File: config.mk
export PLATFORM = asap7
export DESIGN_NAME = writeback_stage
export DESIGN_NICKNAME = d
export VERILOG_FILES = /design/src/rtl/writeback_stage.sv
export SDC_FILE = /design/constraint.sdc
export NUM_CORES = 1
export LEC_CHECK = 0
export ABC_AREA = 1
export BUFFER_PORTS_ARGS = -buffer_cell BUFx2_ASAP7_75t_R
export CAP_MARGIN = 10
export CORE_MARGIN = 1
export CORE_UTILIZATION = 57
export CORNER = WC
export CTS_BUF_LIST = BUFx4_ASAP7_75t_R BUFx8_ASAP7_75t_R
export CTS_CLUSTER_DIAMETER = 20
export DETAILED_ROUTE_END_ITERATION = 7
export MAX_ROUTING_LAYER = M5
export PLACE_DENSITY = 0.85
export SYNTH_ARGS = -nofsm -noshare
export SYNTH_HDL_FRONTEND = slang
export SYNTH_SLANG_ARGS = --single-unit
File: constraint.sdc
# times in ps, capacitances in fF
create_clock -name clk -period 440 [get_ports clk]
set_clock_uncertainty 15 [all_clocks]
set_input_delay 44 -clock clk [delete_from_list [all_inputs] [get_ports clk]]
set_output_delay 44 -clock clk [all_outputs]
set_load 0.5 [all_outputs]
File: src/rtl/writeback_stage.sv
// MEM/WB pipeline latch with writeback data select, load extraction and sticky halt.
// Optional retired-instruction counter enabled by defining WB_RETIRE_COUNT_EN.
module writeback_stage #(
   parameter int CNT_W = 32
) (
   input  logic        clk,
   input  logic        nRST,
   input  logic        stall,
   input  logic        flush,
   input  logic        mem_valid,
   input  logic        mem_reg_wen,
   input  logic [4:0]  mem_wsel,
   input  logic [1:0]  mem_wb_sel,
   input  logic [1:0]  mem_ld_size,
   input  logic        mem_ld_sign,
   input  logic [31:0] mem_alu_res,
   input  logic [31:0] mem_dmem_rd,
   input  logic [31:0] mem_npc,
   input  logic [15:0] mem_imm16,
   input  logic        mem_halt,
   output logic        rf_wen,
   output logic [4:0]  rf_wsel,
   output logic [31:0] rf_wdat,
   output logic        wb_valid,
   output logic        halt
`ifdef WB_RETIRE_COUNT_EN
   ,
   output logic [CNT_W-1:0] retire_count
`endif
);

   localparam logic [1:0] SEL_ALU  = 2'b00;
   localparam logic [1:0] SEL_LOAD = 2'b01;
   localparam logic [1:0] SEL_LINK = 2'b10;

   logic        l_reg_wen;
   logic [4:0]  l_wsel;
   logic [1:0]  l_wb_sel;
   logic [1:0]  l_ld_size;
   logic        l_ld_sign;
   logic [31:0] l_alu_res;
   logic [31:0] l_dmem_rd;
   logic [31:0] l_npc;
   logic [15:0] l_imm16;
   logic        l_halt;
   logic        halt_next;

   // Halt takes effect on the same edge the HALT retires, so the instruction
   // behind it is already squashed into a bubble.
   assign halt_next = halt | (wb_valid & l_halt);

   always_ff @(posedge clk or negedge nRST) begin
      if (!nRST) begin
         wb_valid  <= 1'b0;
         l_reg_wen <= 1'b0;
         l_wsel    <= 5'd0;
         l_wb_sel  <= 2'd0;
         l_ld_size <= 2'd0;
         l_ld_sign <= 1'b0;
         l_alu_res <= 32'd0;
         l_dmem_rd <= 32'd0;
         l_npc     <= 32'd0;
         l_imm16   <= 16'd0;
         l_halt    <= 1'b0;
         halt      <= 1'b0;
      end else begin
         halt <= halt_next;
         if (flush || halt_next) begin
            wb_valid  <= 1'b0;
            l_reg_wen <= 1'b0;
            l_wsel    <= 5'd0;
            l_wb_sel  <= 2'd0;
            l_ld_size <= 2'd0;
            l_ld_sign <= 1'b0;
            l_alu_res <= 32'd0;
            l_dmem_rd <= 32'd0;
            l_npc     <= 32'd0;
            l_imm16   <= 16'd0;
            l_halt    <= 1'b0;
         end else if (!stall) begin
            wb_valid  <= mem_valid;
            l_reg_wen <= mem_reg_wen;
            l_wsel    <= mem_wsel;
            l_wb_sel  <= mem_wb_sel;
            l_ld_size <= mem_ld_size;
            l_ld_sign <= mem_ld_sign;
            l_alu_res <= mem_alu_res;
            l_dmem_rd <= mem_dmem_rd;
            l_npc     <= mem_npc;
            l_imm16   <= mem_imm16;
            l_halt    <= mem_halt;
         end
      end
   end

`ifdef WB_RETIRE_COUNT_EN
   always_ff @(posedge clk or negedge nRST) begin
      if (!nRST)
         retire_count <= '0;
      else if (wb_valid && !stall)
         retire_count <= retire_count + CNT_W'(1);
   end
`endif

   logic [15:0] ld_half;
   logic [7:0]  ld_byte;
   logic [31:0] ld_data;

   // Big-endian: byte offset 0 is the most significant byte of the word.
   always_comb begin
      ld_half = l_alu_res[1] ? l_dmem_rd[15:0] : l_dmem_rd[31:16];
      ld_byte = 8'd0;
      case (l_alu_res[1:0])
         2'd0: ld_byte = l_dmem_rd[31:24];
         2'd1: ld_byte = l_dmem_rd[23:16];
         2'd2: ld_byte = l_dmem_rd[15:8];
         default: ld_byte = l_dmem_rd[7:0];
      endcase
      case (l_ld_size)
         2'b01:   ld_data = l_ld_sign ? {{16{ld_half[15]}}, ld_half} : {16'd0, ld_half};
         2'b10:   ld_data = l_ld_sign ? {{24{ld_byte[7]}}, ld_byte} : {24'd0, ld_byte};
         default: ld_data = l_dmem_rd;
      endcase
   end

   always_comb begin
      case (l_wb_sel)
         SEL_ALU:  rf_wdat = l_alu_res;
         SEL_LOAD: rf_wdat = ld_data;
         SEL_LINK: rf_wdat = l_npc;
         default:  rf_wdat = {l_imm16, 16'h0000};
      endcase
   end

   assign rf_wen  = wb_valid & l_reg_wen & (l_wsel != 5'd0) & ~l_halt;
   assign rf_wsel = l_wsel;

endmodule

==> results of run 1 <==
layout by cell type, fill, tap and decap left out, types with 5 or more instances in the layout:
cell,Yosys,routed
AND3x1,143,143
AO21x1,106,106
AO21x2,50,50
AO22x1,6,5
AOI21x1,26,26
BUFx2,40,421
BUFx3,8,33
BUFx6f,4,15
BUFx8,0,18
DFFASRHQNx1,126,126
INVx1,126,122
INVx2,4,10
INVx3,1,5
INVx4,1,5
NAND2x1,19,16
NOR2x1,38,37
OA22x2,17,17
OAI21x1,52,52
TIEHIx1,1,126
worst max-delay path: stages (launching register included):
cell,delay (ps)
DFFASRHQNx1,93
BUFx6f,41
INVx3,14
NAND2x1,13
NAND2x1,23
NOR2x1,21
NOR2x1,28
AOI21x1,28
BUFx6f,42
OAI21x1,26
AOI21x1,19
BUFx3,30
worst max path at each step:
stage	cells after the start	to	slack, ps
global placement	10	rf_wdat[28]	10
global route	11	rf_wdat[21]	-139
floorplan	9	rf_wdat[21]	6
finish	11	rf_wdat[21]	-120
detailed placement	10	rf_wdat[28]	4
CTS	10	rf_wdat[28]	-117
synth_stat cells, types with 3 or more instances:
cell type,n,area share (%)
BUFx3,8,0.66
NAND2x1,19,1.6
OA21x2,3,0.29
BUFx4f,6,0.66
BUFx6f,4,0.55
BUFx2,40,2.8
OAI21x1,52,5.8
AO21x2,50,4.8
AO21x1,106,8.8
AOI21x1,26,2.9
INVx1,126,5.2
AO22x1,6,0.75
DFFASRHQNx1,126,45
INVx2,4,0.22
OR3x1,4,0.33
NOR2x1,38,3.2
OA22x2,17,2.4
AOI211x1,4,0.66
AND3x1,143,12
cell families after synthesis:
family,count (synthesis)
compound gates,264
simple gates,212
buf+inv,191
flops,126
other cells,1
state kept, by name, summed over array words and instances (netlist names):
register   flops
l_alu_res     32
l_npc         32
l_halt         1
halt           1
l_wb_sel       2
l_reg_wen      1
wb_valid       1
l_ld_sign      1
rf_wsel        5
l_ld_size      2
l_dmem_rd     32
l_imm16       16
timing repair:
| item | CTS | global route |
|---|---|---|
| hold endpoints to repair | 178 | 6 |
| setup buffers | 6 | 2 |
| endpoints found under the setup margin | 32 | 32 |
| hold buffers | 242 | 12 |
| pin swaps | 12 | 9 |
area by class of cell:
type	instances	area (um2)
clock buffer	18	3.08
inverter	132	6.02
sequential	126	47.8
tap	100	2.92
tie	126	5.51
clock inverter	14	1.14
timing repair buffer	472	36.2
fill	742	33.5
multi-input combinational	476	46.9
per-stage QoR:
step	std cells	TNS (ps)	worst slack [ps]	utilization [%]
after floorplan	919	0	5.93	-
after global placement	1170	0	10.3	68.5
final	1464	-3589	-120	81.7
after detailed placement	1170	0	3.97	68.5
after CTS	1450	-3454	-117	81.1
after global routing	1464	-4214	-139	81.7
report_power, final:
group          switching, uW  internal, uW
registers               15.5           205
clock network            112           117
logic                    135           120
layer usage:
metal / share of wire (%) / vias up / routed length [um] / track usage [%]
M4: 12 / 140 / 368 / 2.90
M3: 52 / 919 / 1550 / 31.2
M6: 0 / 0 / 0 / -
M1: - / 3634 / - / -
M2: 32 / 5145 / 959 / 34.2
M5: 4.2 / 0 / 126 / 4.65
M7: 0 / - / 0 / -
==> flow_summary.ini, run 1 <==
[status]
status = finished, violations left
violations = negative setup slack

[power_and_ir_drop]
vdd_drop_max_v = 0.00234
leakage_uw = 1.67
power_density_nw_per_um2 = 4720
total_power_uw = 706

[finish]
num_antenna_cells = 0
post-route-cell-area_um2 = 150
area_growth_pct = 41.9
drive_gt1_share_pct = 43.5
nets = 1480

[floorplanning]
rows = 50
num_io_pins = 169
fp.dieH_um = 15.6
floorplan.initialDensity_pct = 57.6
core_area_um2 = 183
dieWidth_um = 15.6
die_area_um2 = 243

[worst_hold_path]
hold_path_depth = 5
min_from = mem_imm16[14]
hp-class = input port to flop
hold_path_end = l_imm16[14]$_DFFE_PN0P_

[sta]
relSlewSlack_pct = 52.3
fmax_ghz = 1.78
post-route-period-util_pct = 127
hold_viol_final = 0
rsz0062_at_grt = yes
slew_violations = 0
timing.final.ws_setup_ps = -120
finalSetupViolations = 32
post-route-min-period_ps = 560
tightest_slew_ps = 153
whs_ps = 11.8

[logic_synthesis]
synth-simple-area-share_pct = 17.9
syn_area_per_cell_um2 = 0.133
syn_area_um2 = 105
synthFlopType = DFFASRHQNx1
synth-xor-area-share_pct = 0
netlist_instances = 794
yosys_warnings = 1
synthAdderAreaFrac_pct = 0
postSynth.asyncResetShare_pct = 100
ys_types = 30
synth-compound-area-share_pct = 26.3
synth_comb_area_leader = compound AO/OA/AOI/OAI gates
synth-seq-cells = 126
ys_seq_area_share_pct = 45.3

[critical_path]
reg2reg_depth = 6
r2r_start = l_halt$_DFFE_PN0P_
crit_arrival_ps = 501
critical_path_required_ps = 381
r2r_slack_ps = 13
r2r_end = l_npc[14]$_DFFE_PN0P_
path_max_fanout = 12
cp-start-kind = flop
crit_path_start = l_alu_res[1]$_DFFE_PN0P_
critPathKind = flop to output port
cp-end-kind = output port

[cts]
clock_tree.root_cell = BUFx4
clock_latency_ps = 117
cts_tree = done
htree_levels = 4
cts_made_buffers = 17
cts_sinks = 126
cts.path.max_buffers = 2
clkTransAtPathRegs_ps = 25

[placed_design]
dpl_cell_area_um2 = 125
place_congestion = 0.647
dp_hpwl_um = 1900
numPortBuffers = 168

[routing]
avgViaCountPerCell = 6.72
wl_per_cell_um = 2.05
routed_wl_um = 3000
ant_nets = 0
dr.pass1.iters = 4
drt_iter0_markers = 242
drc = 0
via_count = 9838

[grt]
overflow = 0
grt_pass1_wl_um = 4640
grt_pass1_vias = 9221
grt_use_total_pct = 19.4
grt_max_degree = 58

[job]
maxCapViolations = 0
(Power assumes the default switching activity.)
==> run 2, diff against run 1 <==
- clock period: 440 -> 570 ps (I/O delays scaled with it)
==> run 2 against run 1 <==
  * The run still ends with negative setup slack unresolved
  * Via count is 4.3% lower
  * First-iteration DRC count is 16% higher
  * Final cell count is 4.0% lower
  * Register-to-register slack better by 93 ps
  * Sequential share of layout area is 0.85 points higher
  * Sequential cell count stayed put
  * Non-clock buffer count is 59 lower
  * Combinational power is 25% lower
  * Routed wire length is 4.2% lower
  * Global-route usage is 1.1 points lower
  * Worst hold slack worse by 7.4 ps
==> flow_summary.ini, run 2 (synthesis results as in run 1) <==
[placed_design]
dp_hpwl_um = 1880
place_congestion = 0.683
numPortBuffers = 168

[critical_path]
path_max_fanout = 8
critical_path_required_ps = 498
path_delay_family = buffers and inverters
critPathKind = flop to output port
cp-start-kind = flop
critPathMaxStageDelay_ps = 102
slowest_stage = DFFASRHQNx1
crit_arrival_ps = 514
path_buf_inv = 4
path_cells = BUFx6f -> INVx4 -> NAND2x1 -> NAND2x1 -> NOR2x1 -> NOR2x1 -> AOI21x1 -> BUFx6f -> OAI21x1 -> AOI21x1 -> BUFx3
cp-end-kind = output port

[routing]
routed_wl_um = 2870
avgViaCountPerCell = 6.69
via_count = 9413
ant_nets = 0
drt_iter0_markers = 280
dr.pass1.iters = 4
wl_per_cell_um = 2.04
drc = 0

[sta]
post-route-min-period_ps = 586
fin_setup_tns_ps = -171
post-route-period-util_pct = 103
rsz0062_at_grt = yes
finalSetupViolations = 18
timing.final.ws_setup_ps = -16.1
tightest_slew_ps = 207
fmax_ghz = 1.71
relSlewSlack_pct = 35.2
whs_ps = 4.42
hold_viol_final = 0
slew_violations = 0

[cts]
clock_latency_ps = 115
cts_sinks = 126
cts_made_buffers = 17
cts_tree = done
clock_tree.root_cell = BUFx4
htree_levels = 4
clkTransAtPathRegs_ps = 26
cts.path.max_buffers = 2

[finish]
multiInputGateArea_um2 = 47.3
reg_top3 = l_alu_res (32), l_dmem_rd (32), l_npc (32)
area_growth_pct = 38.2
num_antenna_cells = 0
regArea_um2 = 47.8
mostFrequentLayoutCell = BUFx2
nFillCells = 800
drive_gt1_share_pct = 41.6
nets = 1422
final_cell_mix = 360 x BUFx2, 143 x AND3x1, 126 x DFFASRHQNx1, 126 x TIEHIx1, 121 x INVx1

[power_and_ir_drop]
vdd_drop_max_v = 0.00190
leakage_uw = 1.61
swShare_pct = 36.9
power_density_nw_per_um2 = 3730
comb_power_share_pct = 35.3
netSwitchingPower_uw = 200
power_frac_seq_pct = 31.4
power_frac_clock_pct = 33.3
p_int_uw = 341

[grt]
overflow = 0
grt_use_m4_pct = 3.09
use_m3_pct = 27.6
grt_pass1_wl_um = 4370
grt_max_degree = 77
grt_pass1_vias = 8469
gr-max-usage-layer = M2
gr-usage-m2_pct = 33.5
grt_use_total_pct = 18.3

[floorplanning]
num_io_pins = 169
rows = 50
fp.dieH_um = 15.6
floorplan.initialDensity_pct = 57.6
core_area_um2 = 183
dieWidth_um = 15.6
die_area_um2 = 243

[job]
maxCapViolations = 0

[worst_hold_path]
hp-class = input port to flop

[status]
violations = negative setup slack
status = finished, violations left
run 2: cell types whose count changed in the layout (fill, tap and decap cells not counted), moves of 3 or more:
cell and change:
AO22x1 -5, AO22x2 +5, BUFx2 -61, BUFx3 +6
BUFx6f -7, INVx2 -5, INVx4 +3
run 2: metrics by stage:
step                      cell area (um2)  power, uW  util (%)  cells  worst slack (ps)
after floorplan                       111        298         -    919               123
after global placement                123        332      67.3   1150              76.2
after detailed placement              123        334      67.3   1150              67.1
after CTS                             142        533      77.5   1360             -16.0
after global routing                  146        559      79.6   1406             -35.5
final                                 146        543      79.6   1406             -16.1
run 2: worst paths after layout:
kind                       depth (start not counted)  slack [ps]                      start                        end
max reg2reg                                        6         105         l_halt$_DFFE_PN0P_       l_npc[8]$_DFFE_PN0P_
min                                                4           4            mem_dmem_rd[29]  l_dmem_rd[29]$_DFFE_PN0P_
min in group asynchronous                          4           9                       nRST  l_dmem_rd[21]$_DFFE_PN0P_
max in group asynchronous                          5         405                       nRST      l_npc[12]$_DFFE_PN0P_
max                                               11         -16   l_alu_res[1]$_DFFE_PN0P_                rf_wdat[25]
min reg2reg                                        2          87  l_alu_res[26]$_DFFE_PN0P_  l_alu_res[26]$_DFFE_PN0P_
run 2: tightest hold or removal path: cells and delay by family:
family | cells | cell delay (ps)
buffers and inverters | 2 | 50
AND/OR/NAND/NOR | 1 | 22
AO/OA/AOI/OAI | 1 | 29
run 2: final cells by class:
| class | count | share of cell area [%] |
|---|---|---|
| Multi-Input combinational cell | 477 | 32.5 |
| Clock buffer | 20 | 2.25 |
| Sequential cell | 126 | 32.8 |
| Clock inverter | 12 | 0.741 |
| Inverter | 132 | 4.19 |
| Tie cell | 126 | 3.78 |
| Tap cell | 100 | 2.00 |
| Timing Repair Buffer | 413 | 21.7 |
run 2: timing repair:
action,4_1_cts,5_1_grt
setup buffers,10,1
hold endpoints to repair,196,45
setup endpoints to repair,32,32
hold buffers,167,45
cloned,2,0
pin swaps,14,25
run 2: power groups by stage:
| stage | clock network [uW] | registers (uW) | logic, uW |
|---|---|---|---|
| finish | 181 | 171 | 192 |
| detailed placement | 0 | 173 | 160 |
| CTS | 180 | 170 | 183 |
| global placement | 0 | 173 | 159 |
| global route | 187 | 171 | 200 |
| floorplan | 0 | 171 | 127 |
run 2: per-layer routing:
metal	routed length, um	vias up
M1	-	3518
M2	940	4893
M3	1430	865
M4	369	137
M5	137	0
M6	0	0
M7	0	-
==> run 3, diff against run 2 <==
- BUFFER_PORTS_ARGS: -buffer_cell BUFx2_ASAP7_75t_R -> not set
- CORE_UTILIZATION: 57 -> 59
- DONT_BUFFER_PORTS: not set -> 1
- GPL_ROUTABILITY_DRIVEN: not set -> 1
- PLACE_DENSITY: 0.85 -> 0.82
- clock period: 570 -> 480 ps (I/O delays scaled with it)
==> run 3 against run 2 <==
  * The flow still finishes with violations (negative setup slack)
  * Non-clock buffer count grew 19
  * Setup slack lost 50 ps
  * Clock power rose by 22%
  * Via count rose by 5.9%
  * Combinational power rose by 27%
  * Critical path depth down 3
  * Die area decreased by 3.0%
  * Global-route usage increased by 0.64 points
  * Register-to-register slack worse by 93 ps
  * Sequential cell count unchanged
  * Worst hold slack improved by 12 ps
==> flow_summary.ini, run 3 (synthesis results as in run 1) <==
[status]
status = finished, violations left
violations = negative setup slack

[grt]
gr-usage-m2_pct = 33.0
gr-max-usage-layer = M2
grt_max_degree = 92
use_m3_pct = 29.1
overflow = 0
grt_use_m4_pct = 4.84
grt_use_total_pct = 19.0
grt_pass1_wl_um = 4260
grt_pass1_vias = 8186

[finish]
regArea_um2 = 47.8
fin_util_pct = 83.7
num_antenna_cells = 0
post-route-cell-area_um2 = 148
multiInputGateArea_um2 = 47.2
final_cell_mix = 398 x BUFx2, 143 x AND3x1, 126 x DFFASRHQNx1, 126 x TIEHIx1, 121 x INVx1
stdcell_count = 1423
nets = 1441
area_growth_pct = 40.2
reg_top3 = l_alu_res (32), l_dmem_rd (32), l_npc (32)
drive_gt1_share_pct = 42.0
nFillCells = 677
mostFrequentLayoutCell = BUFx2

[critical_path]
path_cells = BUFx6f -> NAND3x2 -> NOR2x1 -> NOR2x1 -> AOI21x1 -> BUFx6f -> OAI21x1 -> AOI21x1
critPathMaxStageDelay_ps = 115
cp-start-kind = flop
r2r_start = l_halt$_DFFE_PN0P_
path_max_fanout = 8
critPathKind = flop to output port
cp-endpoint = rf_wdat[22]
slowest_stage = DFFASRHQNx1
r2r_slack_ps = 12
crit_arrival_ps = 483
reg2reg_depth = 9
cp-end-kind = output port
r2r_end = l_imm16[3]$_DFFE_PN0P_
crit_path_start = l_ld_size[0]$_DFFE_PN0P_
critical_path_required_ps = 417

[sta]
fmax_ghz = 1.83
finalSetupViolations = 32
hold_viol_final = 0
relSlewSlack_pct = 27.6
slew_violations = 0
post-route-min-period_ps = 546
rsz0062_at_grt = yes
timing.final.ws_setup_ps = -66.1
post-route-period-util_pct = 114
tightest_slew_ps = 232

[floorplanning]
fp.dieH_um = 15.4
rows = 49
floorplan.initialDensity_pct = 59.7
core_area_um2 = 176
num_io_pins = 169
dieWidth_um = 15.4
die_area_um2 = 236

[routing]
wl_m4_um = 446
wl_m2_um = 955
ant_nets = 0
via_count = 9964
avgViaCountPerCell = 7.00
drc = 0
m3_length_um = 1560
drt_iter0_markers = 303
routed_wl_um = 3120
wl_per_cell_um = 2.19
dr.pass1.iters = 4

[power_and_ir_drop]
vdd_drop_max_v = 0.00235
leakage_uw = 1.85
power_density_nw_per_um2 = 4510

[cts]
cts_tree = done
cts_made_buffers = 17
cts.path.max_buffers = 2
htree_levels = 4
clock_tree.root_cell = BUFx4
cts_sinks = 126
clkTransAtPathRegs_ps = 27
clock_latency_ps = 115

[job]
maxCapViolations = 0

[placed_design]
dp_hpwl_um = 1830
dpl_cell_area_um2 = 112
numPortBuffers = 0
place_congestion = 0.706
post-place-cells = 987

[worst_hold_path]
hp-class = input port to flop
run 3: metrics by stage:
| step | setup slack (ps) | hold WS, ps | setup TNS, ps | power, uW |
|---|---|---|---|---|
| after floorplan | 41.9 | 4.75 | 0 | 353 |
| after global placement | 23.3 | 7.76 | 0 | 369 |
| after global routing | -82.2 | 9.17 | -2278 | 684 |
| final | -66.1 | 16.5 | -1770 | 667 |
| after detailed placement | 16.4 | 7.75 | 0 | 370 |
| after CTS | -59.0 | -59.4 | -1538 | 629 |
run 3: worst min-delay path by stage:
stage,from,end,cells past startpoint
floorplan,nRST,halt$_DFF_PN0_,0
global placement,nRST,l_alu_res[10]$_DFFE_PN0P_,0
detailed placement,nRST,l_alu_res[10]$_DFFE_PN0P_,0
CTS,mem_dmem_rd[23],l_dmem_rd[23]$_DFFE_PN0P_,2
global route,mem_wsel[1],rf_wsel[1]$_DFFE_PN0P_,5
finish,mem_halt,l_halt$_DFFE_PN0P_,5
run 3: timing repair:
item | in CTS | in global routing
endpoints found under the setup margin | 32 | 43
hold buffers | 210 | 172
endpoints found under the hold margin | 251 | 63
pin swaps | 17 | 14
setup buffers | 12 | 7
cloned | 3 | 0
run 3: worst max-delay path, delay by kind of cell, from the launching register on:
family	cells	cell delay, ps
buffers and inverters	2	89
flip-flops	1	115
AO/OA/AOI/OAI	3	75
AND/OR/NAND/NOR	3	84
run 3: cell type report:
cell class                 instances  share of cell area (%)
sequential                       126                    32.3
tie                              126                    3.73
multi-input combinational        477                    31.9
inverter                         132                    4.11
clock inverter                    12                   0.839
clock buffer                      20                    2.32
tap                               98                    1.93
timing repair buffer             432                    22.8
run 3: where the power goes:
| group | leakage (uW) | switching, uW | internal (uW) |
|---|---|---|---|
| logic | 1.52 | 128 | 114 |
| registers | 0.244 | 14.8 | 188 |
| clock network | 0.0807 | 103 | 117 |
| total | 1.85 | 246 | 419 |
run 3: metal layers:
metal	share of wire, %	vias to the layer above
M7	0	-
M1	-	3556
M3	50	1048
M5	4.9	0
M6	0	0
M2	31	5205
M4	14	155
